File: src/rtl/toeplitz_shift_sched_pkg.sv
// toeplitz_shift_sched_pkg
// Shared definitions for the Toeplitz seed-shifter scheduler:
//   - sched_state_e : scheduler FSM state encoding
//   - *_DEF         : default timing / geometry constants of the shifter
//   - N_CH          : number of hash channels sharing the shifter
//   - PHASE_W       : width of the shared lead/gap/tail/ack phase counter
//   - ch_onehot()   : channel index to one-hot done vector
package toeplitz_shift_sched_pkg;

  typedef enum logic [2:0] {
    ST_IDLE = 3'd0,
    ST_LOAD = 3'd1,
    ST_LEAD = 3'd2,
    ST_ROW  = 3'd3,
    ST_GAP  = 3'd4,
    ST_TAIL = 3'd5,
    ST_DONE = 3'd6
  } sched_state_e;

  localparam int ROUNDS_DEF      = 128;
  localparam int SHIFTS_DEF      = 32;
  localparam int LEAD_DEF        = 3;
  localparam int GAP_DEF         = 3;
  localparam int TAIL_DEF        = 2;
  localparam int ACK_TIMEOUT_DEF = 15;
  localparam int AW_DEF          = 12;

  localparam int N_CH    = 2;
  // Lead, gap, tail and ack-wait lengths must all fit in this counter.
  localparam int PHASE_W = 8;

  function automatic logic [N_CH-1:0] ch_onehot(input logic ch);
    return ch ? 2'b10 : 2'b01;
  endfunction

endpackage

File: src/rtl/toeplitz_shift_sched_rr_arb2.sv
// toeplitz_shift_sched_rr_arb2
// Two-requester round-robin arbiter. The grant is combinational from req and
// the priority pointer; the pointer moves to the channel opposite adv_ch on
// an advance strobe (job completion).
// Ports:
//   clk_in      in  clock, rising edge
//   rst         in  synchronous active-high reset (pointer -> channel 0)
//   req         in  per-channel request
//   advance     in  1-cycle strobe: a job for adv_ch has finished
//   adv_ch      in  channel that just finished
//   grant_valid out at least one channel requests
//   grant_ch    out channel that wins this cycle
module toeplitz_shift_sched_rr_arb2
  import toeplitz_shift_sched_pkg::*;
(
  input  logic            clk_in,
  input  logic            rst,
  input  logic [N_CH-1:0] req,
  input  logic            advance,
  input  logic            adv_ch,
  output logic            grant_valid,
  output logic            grant_ch
);

  logic ptr_r;

  // Grant selection: the pointer only matters when both channels request.
  always_comb begin
    grant_valid = |req;
    if (req == 2'b11) begin
      grant_ch = ptr_r;
    end else if (req[1]) begin
      grant_ch = 1'b1;
    end else begin
      grant_ch = 1'b0;
    end
  end

  // Priority pointer: favour the other channel after each completed job.
  always_ff @(posedge clk_in) begin
    if (rst) begin
      ptr_r <= 1'b0;
    end else if (advance) begin
      ptr_r <= ~adv_ch;
    end else begin
      ptr_r <= ptr_r;
    end
  end

endmodule

File: src/rtl/toeplitz_shift_sched.sv
// toeplitz_shift_sched
// Shares one Toeplitz seed shifter between two hash channels. Grants a
// channel round-robin, starts the shifter (shift_en until seed_ack), then
// follows the shifter's fixed row timing to strobe row_valid, step key_addr
// and signal completion on done. An unanswered start raises err_timeout.
// Ports:
//   clk_in      in  clock, rising edge
//   rst         in  synchronous active-high reset
//   req[1:0]    in  per-channel job request (level)
//   seed_sel    out granted channel, stable while busy
//   shift_en    out start request to the shifter (drops on seed_ack)
//   seed_ack    in  shifter latched the seed (1-cycle pulse)
//   acc_clr     out 1-cycle accumulator clear, first cycle after grant
//   row_valid   out current shifter row is valid
//   key_addr    out raw-key bit index of the current row
//   done[1:0]   out 1-cycle one-hot completion pulse
//   busy        out job in progress
//   err_timeout out sticky ack-timeout flag
// LEAD must be >= 2; GAP, TAIL, ACK_TIMEOUT must be >= 1.
module toeplitz_shift_sched
  import toeplitz_shift_sched_pkg::*;
#(
  parameter int ROUNDS      = ROUNDS_DEF,
  parameter int SHIFTS      = SHIFTS_DEF,
  parameter int LEAD        = LEAD_DEF,
  parameter int GAP         = GAP_DEF,
  parameter int TAIL        = TAIL_DEF,
  parameter int ACK_TIMEOUT = ACK_TIMEOUT_DEF,
  parameter int AW          = AW_DEF
) (
  input  logic            clk_in,
  input  logic            rst,
  input  logic [N_CH-1:0] req,
  output logic            seed_sel,
  output logic            shift_en,
  input  logic            seed_ack,
  output logic            acc_clr,
  output logic            row_valid,
  output logic [AW-1:0]   key_addr,
  output logic [N_CH-1:0] done,
  output logic            busy,
  output logic            err_timeout
);

  localparam int SW = (SHIFTS > 1) ? $clog2(SHIFTS) : 1;
  localparam int RW = (ROUNDS > 1) ? $clog2(ROUNDS) : 1;

  // LEAD state lasts LEAD-1 cycles so the first row lands LEAD cycles
  // after the cycle in which seed_ack is seen.
  localparam logic [PHASE_W-1:0] LEAD_LAST = PHASE_W'(LEAD - 2);
  localparam logic [PHASE_W-1:0] GAP_LAST  = PHASE_W'(GAP - 1);
  localparam logic [PHASE_W-1:0] TAIL_LAST = PHASE_W'(TAIL - 1);
  localparam logic [PHASE_W-1:0] ACK_LAST  = PHASE_W'(ACK_TIMEOUT - 1);
  localparam logic [SW-1:0]      ROW_LAST  = SW'(SHIFTS - 1);
  localparam logic [RW-1:0]      RND_LAST  = RW'(ROUNDS - 1);

  sched_state_e         state_r, state_nx_s;
  logic [PHASE_W-1:0]   phase_r, phase_nx_s;
  logic [SW-1:0]        row_r, row_nx_s;
  logic [RW-1:0]        round_r, round_nx_s;
  logic [AW-1:0]        key_r, key_nx_s;
  logic                 seed_sel_r, seed_sel_nx_s;
  logic                 acc_clr_r, acc_clr_nx_s;
  logic                 err_r, err_nx_s;
  logic                 shift_en_s;
  logic [N_CH-1:0]      done_s;
  logic                 advance_s;
  logic                 grant_valid_s;
  logic                 grant_ch_s;

  toeplitz_shift_sched_rr_arb2 u_arb (
    .clk_in      (clk_in),
    .rst         (rst),
    .req         (req),
    .advance     (advance_s),
    .adv_ch      (seed_sel_r),
    .grant_valid (grant_valid_s),
    .grant_ch    (grant_ch_s)
  );

  // Next-state, counter and output decode for the scheduler FSM.
  always_comb begin
    state_nx_s    = state_r;
    phase_nx_s    = phase_r;
    row_nx_s      = row_r;
    round_nx_s    = round_r;
    key_nx_s      = key_r;
    seed_sel_nx_s = seed_sel_r;
    acc_clr_nx_s  = 1'b0;
    err_nx_s      = err_r;
    shift_en_s    = 1'b0;
    done_s        = 2'b00;
    advance_s     = 1'b0;

    case (state_r)
      ST_IDLE: begin
        phase_nx_s = '0;
        row_nx_s   = '0;
        round_nx_s = '0;
        key_nx_s   = '0;
        if (grant_valid_s) begin
          seed_sel_nx_s = grant_ch_s;
          acc_clr_nx_s  = 1'b1;
          state_nx_s    = ST_LOAD;
        end else begin
          state_nx_s = ST_IDLE;
        end
      end

      ST_LOAD: begin
        // shift_en drops combinationally in the ack cycle so the shifter
        // never sees a second start.
        if (seed_ack) begin
          shift_en_s = 1'b0;
          phase_nx_s = '0;
          state_nx_s = ST_LEAD;
        end else if (phase_r == ACK_LAST) begin
          // Give up: finish through DONE so done pulses and the pointer moves.
          shift_en_s = 1'b1;
          err_nx_s   = 1'b1;
          phase_nx_s = '0;
          state_nx_s = ST_DONE;
        end else begin
          shift_en_s = 1'b1;
          phase_nx_s = phase_r + PHASE_W'(1);
        end
      end

      ST_LEAD: begin
        if (phase_r == LEAD_LAST) begin
          phase_nx_s = '0;
          state_nx_s = ST_ROW;
        end else begin
          phase_nx_s = phase_r + PHASE_W'(1);
        end
      end

      ST_ROW: begin
        if (row_r == ROW_LAST) begin
          row_nx_s = '0;
          if (round_r == RND_LAST) begin
            // Last row of the job: key_addr stays at its final index.
            phase_nx_s = '0;
            state_nx_s = ST_TAIL;
          end else begin
            round_nx_s = round_r + RW'(1);
            key_nx_s   = key_r + AW'(1);
            phase_nx_s = '0;
            state_nx_s = ST_GAP;
          end
        end else begin
          row_nx_s = row_r + SW'(1);
          key_nx_s = key_r + AW'(1);
        end
      end

      ST_GAP: begin
        if (phase_r == GAP_LAST) begin
          phase_nx_s = '0;
          state_nx_s = ST_ROW;
        end else begin
          phase_nx_s = phase_r + PHASE_W'(1);
        end
      end

      ST_TAIL: begin
        if (phase_r == TAIL_LAST) begin
          phase_nx_s = '0;
          state_nx_s = ST_DONE;
        end else begin
          phase_nx_s = phase_r + PHASE_W'(1);
        end
      end

      ST_DONE: begin
        done_s     = ch_onehot(seed_sel_r);
        advance_s  = 1'b1;
        key_nx_s   = '0;
        phase_nx_s = '0;
        state_nx_s = ST_IDLE;
      end

      default: begin
        state_nx_s = ST_IDLE;
      end
    endcase
  end

  // State and counter registers.
  always_ff @(posedge clk_in) begin
    if (rst) begin
      state_r    <= ST_IDLE;
      phase_r    <= '0;
      row_r      <= '0;
      round_r    <= '0;
      key_r      <= '0;
      seed_sel_r <= 1'b0;
      acc_clr_r  <= 1'b0;
      err_r      <= 1'b0;
    end else begin
      state_r    <= state_nx_s;
      phase_r    <= phase_nx_s;
      row_r      <= row_nx_s;
      round_r    <= round_nx_s;
      key_r      <= key_nx_s;
      seed_sel_r <= seed_sel_nx_s;
      acc_clr_r  <= acc_clr_nx_s;
      err_r      <= err_nx_s;
    end
  end

  assign seed_sel    = seed_sel_r;
  assign shift_en    = shift_en_s;
  assign acc_clr     = acc_clr_r;
  assign row_valid   = (state_r == ST_ROW);
  assign key_addr    = key_r;
  assign done        = done_s;
  assign busy        = (state_r != ST_IDLE);
  assign err_timeout = err_r;

endmodule

File: config.mk
export PLATFORM = ihp-sg13g2
export DESIGN_NAME = toeplitz_shift_sched
export DESIGN_NICKNAME = d
export VERILOG_FILES = /design/src/rtl/toeplitz_shift_sched_pkg.sv /design/src/rtl/toeplitz_shift_sched_rr_arb2.sv /design/src/rtl/toeplitz_shift_sched.sv
export SDC_FILE = /design/constraint.sdc
export NUM_CORES = 1
export LEC_CHECK = 0
export BUFFER_PORTS_ARGS = -buffer_cell sg13g2_buf_2
export CAP_MARGIN = 20
export CORE_ASPECT_RATIO = 0.9
export CORE_MARGIN = 17
export CORE_UTILIZATION = 63
export CTS_CLUSTER_DIAMETER = 200
export DETAILED_ROUTE_END_ITERATION = 6
export PLACE_DENSITY = 0.88
export SLEW_MARGIN = 20
export SYNTH_ARGS = -nofsm -noshare
export SYNTH_HDL_FRONTEND = slang
export SYNTH_SLANG_ARGS = --single-unit
export TNS_END_PERCENT = 50
File: constraint.sdc
create_clock -name clk_in -period 3.5 [get_ports clk_in]
set_input_delay 0.175 -clock clk_in [delete_from_list [all_inputs] [get_ports clk_in]]
set_output_delay 0.175 -clock clk_in [all_outputs]
set_load 0.02 [all_outputs]
Yosys cells after proc, flatten, opt, wreduce, memory -nomap -nowiden
Index checks and enable logic that the tools add are counted.
W data, S select, Z words.

storage, ports and cells
  word-level logic and storage cells = 81
  input bits = 5
  output and inout port bits = 20
  register bits after elaboration = 39

operators by class
  add/subtract/negate cells = 4
  multiplexer cells = 31
  reductions and logical operators = 15
  bitwise logic cells = 3
  equality and inequality tests = 19

operators with widths
  operator                 number
  $mux W8                  5
  $pmux W8 S5              1
  $mux W12                 2
  $pmux W12 S2             1
  $mux W3                  6
  $pmux W3 S6              1
  $mux W7                  2
  $pmux W7 S2              1
  $add A12 B1 Y12 const B  1
  $pmux W5 S2              1
  $eq A3 B3 Y1 const B     3
  $add A8 B1 Y8 const B    1
  $eq A8 B1 Y1 const B     1
  $eq A8 B2 Y1 const B     1
  $eq A8 B4 Y1 const B     1
  $mux W1                  8
  $ne A2 B2 Y1 const B     4
  $reduce_or A2 Y1         4
  $add A7 B1 Y7 const B    1
  $eq A7 B7 Y1 const B     1
  $eq A3 B2 Y1 const B     2
  $ne A3 B3 Y1 const B     2
  $reduce_and A2 Y1        3
  $reduce_and A3 Y1        2
  other kinds (13)         17

Logic depth before layout (Yosys ltp)
Gate-level depths: netlist of run 1.

  word-level depth = 4
  gate-level depth with buffers = 9
  mapped depth without buffers = 6

Cells and area by module
From an unflattened synthesis of run 1, not the netlist that was laid out.

unflattened totals
  cell total of the unflattened synthesis = 284
  area total of the unflattened synthesis = 4,245.6 µm²

modules (own cells, without submodules)
  module                        sequential area each (µm²)  cells each  area an instance (µm²)  times used
  toeplitz_shift_sched          1,861.6                     276         4,129.5                 1
  toeplitz_shift_sched_rr_arb2  49.0                        8           116.1                   1

Worst setup path before layout of run 1
OpenSTA, ideal clock, no wires.

  path kind = register to register
  start point = register state_r[2]
  end point = register state_r[2]
  library setup time = 0.117 ns
  data required time = 3.383 ns
  stages on the path, launching flop included = 8
  data arrival time = 1.138 ns
  buffers on the path = 2
  setup slack = 2.245 ns
  clock period less this slack = 1.255 ns
  cell sequence = dfrbpq_1 > buf_8 > buf_2 > nor3_1 > inv_1 > o21ai_1 > mux2_1 > and2_1

on the way
  longest elaborated chain between the ends = 3
  elaborated cells between the ends (all ways) = 13
  classes of those cells = eq/ne: 10; mux: 1; reduce/logical: 2

RTL lines
  what                                                         RTL line                     RTL
  from (decl)                                                  toeplitz_shift_sched.sv:57   sched_state_e state_r, state_nx_s;
  from (signal assigned)                                       toeplitz_shift_sched.sv:201  state_r <= state_nx_s;
  $eq A3 B1 Y1, or another cell as far along                   toeplitz_shift_sched.sv:95   case (state_r)
  $ne A3 B3 Y1 (no source line), or another cell as far along  -
  $reduce_and A5 Y1 (no source line)                           -

Several ways; a longest one is shown, not always the timed one.
A chain may end at the register's enable or synchronous reset.

Worst setup path after layout of run 1
  start point = register state_r[1]
  end point = register round_r[3]

on the way
  longest elaborated chain between the ends = 3
  elaborated cells between the ends (all ways) = 7
  classes of those cells = eq/ne: 3; mux: 1; reduce/logical: 3

RTL lines
  what                                                         RTL line                     RTL
  $eq A3 B2 Y1 or $logic_not A3 Y1 (tied branches)             toeplitz_shift_sched.sv:95
  $ne A2 B2 Y1 (no source line), or another cell as far along  -
  $reduce_and A3 Y1 (no source line)                           -
  to (signal assigned)                                         toeplitz_shift_sched.sv:204  round_r <= round_nx_s;
  to (decl)                                                    toeplitz_shift_sched.sv:60   logic [RW-1:0] round_r, round_nx_s;

Several ways; a longest one is shown, not always the timed one.

==> results.json, run 1 <==
{
  "clk_pin_slew_ns": 0.04,
  "synth_cells": 262,
  "post-dp-hpwl_um": 5160,
  "grt_pass1_vias": 1860,
  "initial_core_util": 0.671,
  "insertion_delay_ns": 0.23,
  "avgSynthCellArea_um2": 15.5,
  "place.gp.congestion": 0.487,
  "setup_tns_ns": 0,
  "die_y_um": 110,
  "rows": 19,
  "cts_max_level": 3,
  "synth_top_area_frac": 0.472,
  "first_pass_iters": 4,
  "antenna_found_initial": 0,
  "synth_cell_types": 32,
  "syn_to_final_growth_pct": 14.1,
  "min_period_ns": 1.44,
  "slew_violations": 0,
  "postRouteAntennaNets": 0,
  "wirelength_um": 6680,
  "grtUsageTotal": 0.0753,
  "cts_tree": "done",
  "path_class": "reg -> reg",
  "arrival_ns": 1.54,
  "yosys-top-cells-area": "dfrbpq_1 47%, nor2_1 7.5%, xor2_1 5.0%",
  "synth-seq-area-share": 0.472,
  "startpoint_type": "flop",
  "report.final.setup_viol": 0,
  "yosys_warnings": 1,
  "maxCapViolations": 0,
  "cts_hold_buf": 0,
  "grt_max_degree": 9,
  "fin_skew_ns": 0.00658,
  "viasPerCell": 5.71,
  "nets": 338,
  "rsz0062_at_grt": "no",
  "coreArea_um2": 6030,
  "drive_gt1_frac": 0.108,
  "grt_overflow": 0,
  "ios": 25,
  "fillers": 288,
  "p_leak_nw": 105,
  "crit_fanout": 7,
  "finalHoldViolations": 0,
  "tap-cell-count": 0,
  "p_per_area_nw_per_um2": 255,
  "synth_comb_area_leader": "simple AND/OR/NAND/NOR gates",
  "synth_largest_area_cell": "dfrbpq_1",
  "syn_area_um2": 4050,
  "yosys.area_share.simple": 0.293,
  "fmax_mhz": 697,
  "synth_xor_area_frac": 0.0717,
  "cts_root_buf": "buf_4",
  "synth-compound-area-share": 0.108,
  "worst_pin_slew_ns": 0.306,
  "hp-class": "in -> reg",
  "power_w": 0.00118,
  "fin_crit_sh": 0.410,
  "clk_path_buf_depth": 2,
  "drt_iter0_markers": 77,
  "crit_required_ns": 3.61,
  "wire_per_inst_um": 20.1,
  "synth_mux_area_frac": 0.00896,
  "drv_fanout": 0,
  "numCtsBuffers": 9,
  "cts_resized": 0,
  "ys_ff_latch": 39,
  "synth_top_flop_cell": "dfrbpq_1",
  "die_area_um2": 13000,
  "diodes": 0,
  "drcViolationCount": 0,
  "cts_sinks": 39,
  "die_w_um": 119,
  "status": "completed",
  "vias": 1897,
  "ir_worst_vdd_uv": 2300,
  "crit_path_end_kind": "flop",
  "final_area_um2": 4620,
  "placed_area_um2": 4480,
  "port_buffers": 24,
  "grt_pass1_wl_um": 11000,
  "post-cts-setup-buffers": 0,
  "relSlewSlack": 0.878
}
## synth_stat cells (2+ instances only)
master / count
buf_1: 5
nor2b_1: 8
nand2b_1: 4
nor2_1: 42
a22oi_1: 7
xnor2_1: 6
nand3_1: 13
nand3b_1: 3
or3_1: 5
buf_2: 3
mux2_1: 2
nand4_1: 9
and4_1: 3
dfrbpq_1: 39
nor3_1: 9
xor2_1: 14
and2_1: 9
buf_8: 2
a21oi_2: 2
and3_1: 2
nand2_1: 22
inv_1: 9
a21oi_1: 18
o21ai_1: 13
a21o_1: 3
or2_1: 4
## metrics by stage
stage                util  setup WS, ns  std cells  hold WS, ns
floorplan               -          2.25        300        0.282
global placement    0.743          2.19        322        0.278
detailed placement  0.743          2.08        322        0.294
CTS                 0.766          2.09        332        0.116
global route        0.766          1.94        332        0.120
finish              0.766          2.06        332        0.129
## routing by layer
| metal | part of all wire | vias to the layer above | wire length (µm) | global-route usage |
|---|---|---|---|---|
| Metal4 | 0.029 | 2 | 193 | 0 |
| Metal5 | 0.00060 | - | 4 | 0 |
| Metal2 | 0.53 | 828 | 3540 | 0.188 |
| Metal1 | - | 1025 | - | - |
| Metal3 | 0.44 | 42 | 2940 | 0.121 |
## layout by cell type, fill, tap and decap left out, types with 10 or more instances in the layout
cell / n
dfrbpq_1: 39
nor2_1: 42
tiehi: 39
nand2_1: 22
o21ai_1: 13
xor2_1: 14
nand3_1: 13
a21oi_1: 18
inv_1: 10
buf_2: 24
## worst max-delay path: stages, from the launching register on
cell and delay (ns):
dfrbpq_1 0.24, nand3b_1 0.30, or3_1 0.25, a21oi_2 0.16, nand4_1 0.17, xor2_1 0.13, nor2_1 0.05
## power by group
part	internal, W	switching (W)
logic	0.000114	0.000202
clock network	0.0000950	0.0000997
registers	0.000645	0.0000244
## final timing paths
check	startpoint	end	slack, ns	cells after the start
max	state_r[1]	round_r[3]	2.06	6
min	rst	phase_r[0]	0.13	2
max reg2reg	state_r[1]	round_r[3]	2.06	6
min reg2reg	u_arb.ptr_r	u_arb.ptr_r	0.31	2
## layout make-up
class | instances | area, µm² | area share
multi-input combinational | 201 | 1950 | 0.422
sequential | 39 | 1910 | 0.414
tie | 39 | 283 | 0.0613
timing repair buffer | 33 | 283 | 0.0613
clock buffer | 9 | 131 | 0.0283
inverter | 10 | 56.2 | 0.0122
clock inverter | 1 | 5.44 | 0.00118
## state kept, by name (all words and copies together), names as in the netlist
name / flops
key_addr: 12
phase_r: 8
round_r: 7
row_r: 5
state_r: 3
acc_clr: 1
err_timeout: 1
seed_sel: 1
u_arb.ptr_r: 1
## cells by family (layout without fill, tap and decap cells)
logic type / Yosys count / count (layout)
compound gates: 44 / 44
xor+xnor: 20 / 20
buf+inv: 21 / 53
flops: 39 / 39
mux: 2 / 2
other cells: 1 / 39
simple gates: 135 / 135
No activity file was read; power rests on OpenSTA's default activity.
==> run 2: changes to the inputs <==
--- a/config.mk
+++ b/config.mk
@@ -5,14 +5,15 @@
 export SDC_FILE = /design/constraint.sdc
 export NUM_CORES = 1
 export LEC_CHECK = 0
+export ABC_AREA = 1
 export BUFFER_PORTS_ARGS = -buffer_cell sg13g2_buf_2
 export CAP_MARGIN = 20
 export CORE_ASPECT_RATIO = 0.9
 export CORE_MARGIN = 17
-export CORE_UTILIZATION = 63
+export CORE_UTILIZATION = 53
 export CTS_CLUSTER_DIAMETER = 200
 export DETAILED_ROUTE_END_ITERATION = 6
-export PLACE_DENSITY = 0.88
+export PLACE_DENSITY = 0.79
 export SLEW_MARGIN = 20
 export SYNTH_ARGS = -nofsm -noshare
 export SYNTH_HDL_FRONTEND = slang
==> constraint.sdc (replaced) <==
create_clock -name clk_in -period 1.3 [get_ports clk_in]
set_input_delay 0.065 -clock clk_in [delete_from_list [all_inputs] [get_ports clk_in]]
set_output_delay 0.065 -clock clk_in [all_outputs]
set_load 0.02 [all_outputs]
==> run 2 against run 1 <==
Net effect:
- sequential share of layout area down 1.4 points
- first-iteration DRC count up 9.1%
- sequential cell count unchanged
- clock-buffer cell count unchanged
- clock power rose to 2.7 times the previous value
- register-to-register slack worse by 2.0 ns
- routed wire length down 1.4%
- critical endpoint is now round_r[2]
==> results.json, run 2 <==
{
  "ios": 25,
  "cts_sinks": 39,
  "crit_fanout": 6,
  "rows": 21,
  "grt_use_metal3": 0.102,
  "synth-compound-area-share": 0.0892,
  "crit_path_end_kind": "flop",
  "arrival_ns": 1.30,
  "synth_top_cells_by_count": "45 x nor2_1, 39 x dfrbpq_1, 37 x nand2_1, 29 x inv_1, 26 x a21oi_1",
  "synth_mux_area_frac": 0,
  "largest_reg_flops": 12,
  "yosys_warnings": 1,
  "synth_top_flop_cell": "dfrbpq_1",
  "synth-seq-area-share": 0.487,
  "first_pass_iters": 4,
  "viasPerCell": 5.10,
  "drv_fanout": 0,
  "die_y_um": 116,
  "cts_tree": "done",
  "syn_area_um2": 3920,
  "grt_max_degree": 9,
  "yosys.area_share.simple": 0.355,
  "finalHoldViolations": 0,
  "p_leak_nw": 164,
  "die_w_um": 125,
  "ys_ff_latch": 39,
  "vias": 1921,
  "slew_violations": 0,
  "synth_top_area_frac": 0.487,
  "yosys.cell_count.top_type": "nor2_1",
  "clk_pin_slew_ns": 0.04,
  "clk_path_buf_depth": 2,
  "worst_slack_ns": 0.0944,
  "worst_pin_slew_ns": 0.185,
  "drt_iter0_markers": 84,
  "coreArea_um2": 7160,
  "report.final.setup_viol": 0,
  "avgSynthCellArea_um2": 14.2,
  "yosys-top-cells-area": "dfrbpq_1 49%, nor2_1 8.3%, nand2_1 6.8%",
  "tap-cell-count": 0,
  "wire_per_inst_um": 17.5,
  "layout_common_cells": "45 x nor2_1, 39 x tiehi, 35 x nand2_1, 35 x dfrbpq_1, 30 x inv_1",
  "crit_start": "row_r[0]",
  "maxCapViolations": 0,
  "grt_pass1_wl_um": 10400,
  "grt_pass1_vias": 1834,
  "post-dp-hpwl_um": 5010,
  "drive_gt1_frac": 0.172,
  "fmax_mhz": 829,
  "cts_max_level": 3,
  "crit_required_ns": 1.40,
  "ir_worst_vdd_uv": 5290,
  "status": "completed",
  "numCtsBuffers": 9,
  "internal_power_w": 0.00238,
  "grtUsageTotal": 0.0635,
  "place.gp.congestion": 0.471,
  "metal4_usage": 0.00325,
  "die_area_um2": 14400,
  "pwr-share-comb": 0.289,
  "startpoint_type": "flop",
  "grt.busiest_layer": "Metal2",
  "relSlewSlack": 0.926,
  "power.switching_w": 0.000942,
  "cts_root_buf": "buf_4",
  "min_from": "rst",
  "path_class": "reg -> reg",
  "clkPwrFrac": 0.158,
  "fin_skew_ns": 0.00863,
  "hp-class": "in -> reg",
  "pre_cts_slack_ns": -0.0170,
  "nets": 383,
  "min_period_ns": 1.21,
  "switching_share": 0.283,
  "port_buffers": 24,
  "cts_hold_buf": 0,
  "drcViolationCount": 0,
  "synth_cell_types": 28,
  "synth_comb_area_leader": "simple AND/OR/NAND/NOR gates",
  "insertion_delay_ns": 0.23,
  "diodes": 0,
  "r2r-start": "row_r[0]",
  "synth_xor_area_frac": 0.0148,
  "use_metal2": 0.155,
  "p_per_area_nw_per_um2": 693,
  "seqPwrFrac": 0.553,
  "final_area_um2": 4790,
  "grt_overflow": 0,
  "initial_core_util": 0.548,
  "postRouteAntennaNets": 0,
  "synth_cells": 277,
  "final_common_cell": "nor2_1",
  "fin_crit_sh": 0.927,
  "syn_to_final_growth_pct": 22.1,
  "wirelength_um": 6580,
  "placed_area_um2": 4490,
  "antenna_found_initial": 0,
  "rsz0062_at_grt": "yes",
  "synth_largest_area_cell": "dfrbpq_1"
}
[run 2: power by group through the flow]
stage / registers (W) / logic [W] / clock network [W]
floorplan: 0.00185 / 0.000602 / 0
global placement: 0.00185 / 0.000822 / 0
detailed placement: 0.00185 / 0.000836 / 0
CTS: 0.00183 / 0.000864 / 0.000535
global route: 0.00185 / 0.00108 / 0.000583
finish: 0.00184 / 0.000960 / 0.000524
[run 2: repair_timing]
| item | in CTS | in global routing |
|---|---|---|
| setup endpoints to repair | 8 | 25 |
| endpoints found under the hold margin | 0 | 2 |
| gates cloned | 0 | 0 |
| setup buffers | 2 | 15 |
| pin swaps | 1 | 8 |
| gates resized for setup | 0 | 10 |
[run 2: logic make-up (layout without fill, tap and decap cells)]
| group | count (synthesis) | after routing |
|---|---|---|
| AO/OA/AOI/OAI | 37 | 37 |
| XOR/XNOR | 4 | 4 |
| buffers and inverters | 34 | 96 |
| flip-flops | 39 | 39 |
| other | 1 | 39 |
| AND/OR/NAND/NOR | 162 | 162 |
[run 2: critical path: stages, from the launching register on]
cell and delay, ns:
dfrbpq_2 0.21, nand3_1 0.14, nor3_2 0.17, nor2_2 0.08, nor2_2 0.09, nand2b_2 0.11
buf_1 0.12, nor2_2 0.06, nor2_1 0.04, nor3_1 0.07
[run 2: per-stage QoR]
| stage | util | hold slack [ns] | cells | total power (W) | TNS (ns) |
|---|---|---|---|---|---|
| after detailed placement | 0.627 | 0.239 | 350 | 0.00268 | -0.0256 |
| after floorplan | - | 0.183 | 315 | 0.00245 | 0 |
| after CTS | 0.649 | 0.000416 | 362 | 0.00323 | 0 |
| after global placement | 0.627 | 0.235 | 350 | 0.00267 | 0 |
| final | 0.669 | 0.00439 | 377 | 0.00332 | 0 |
| after global routing | 0.669 | -0.0170 | 377 | 0.00351 | -0.164 |
[run 2: path summary, 6_finish.rpt]
check	slack, ns	to	cells after the start
max	0.09	round_r[2]	9
min reg2reg	0.29	err_timeout	2
max reg2reg	0.09	round_r[2]	9
min	0.004	phase_r[7]	2
[run 2: final cells by class]
cell class / instances / area (µm²)
clock inverters: 1 / 5.44
clock buffers: 9 / 131
fillers: 379 / 2370
tie cells: 39 / 283
repair buffers: 56 / 466
flip-flops and latches: 39 / 1920
inverters: 30 / 169
multi-input cells: 203 / 1820
[run 2: layer usage]
metal / routed length (µm) / share of wire
Metal2: 3680 / 0.56
Metal3: 2740 / 0.42
Metal4: 162 / 0.025
Metal5: 6 / 0.00091
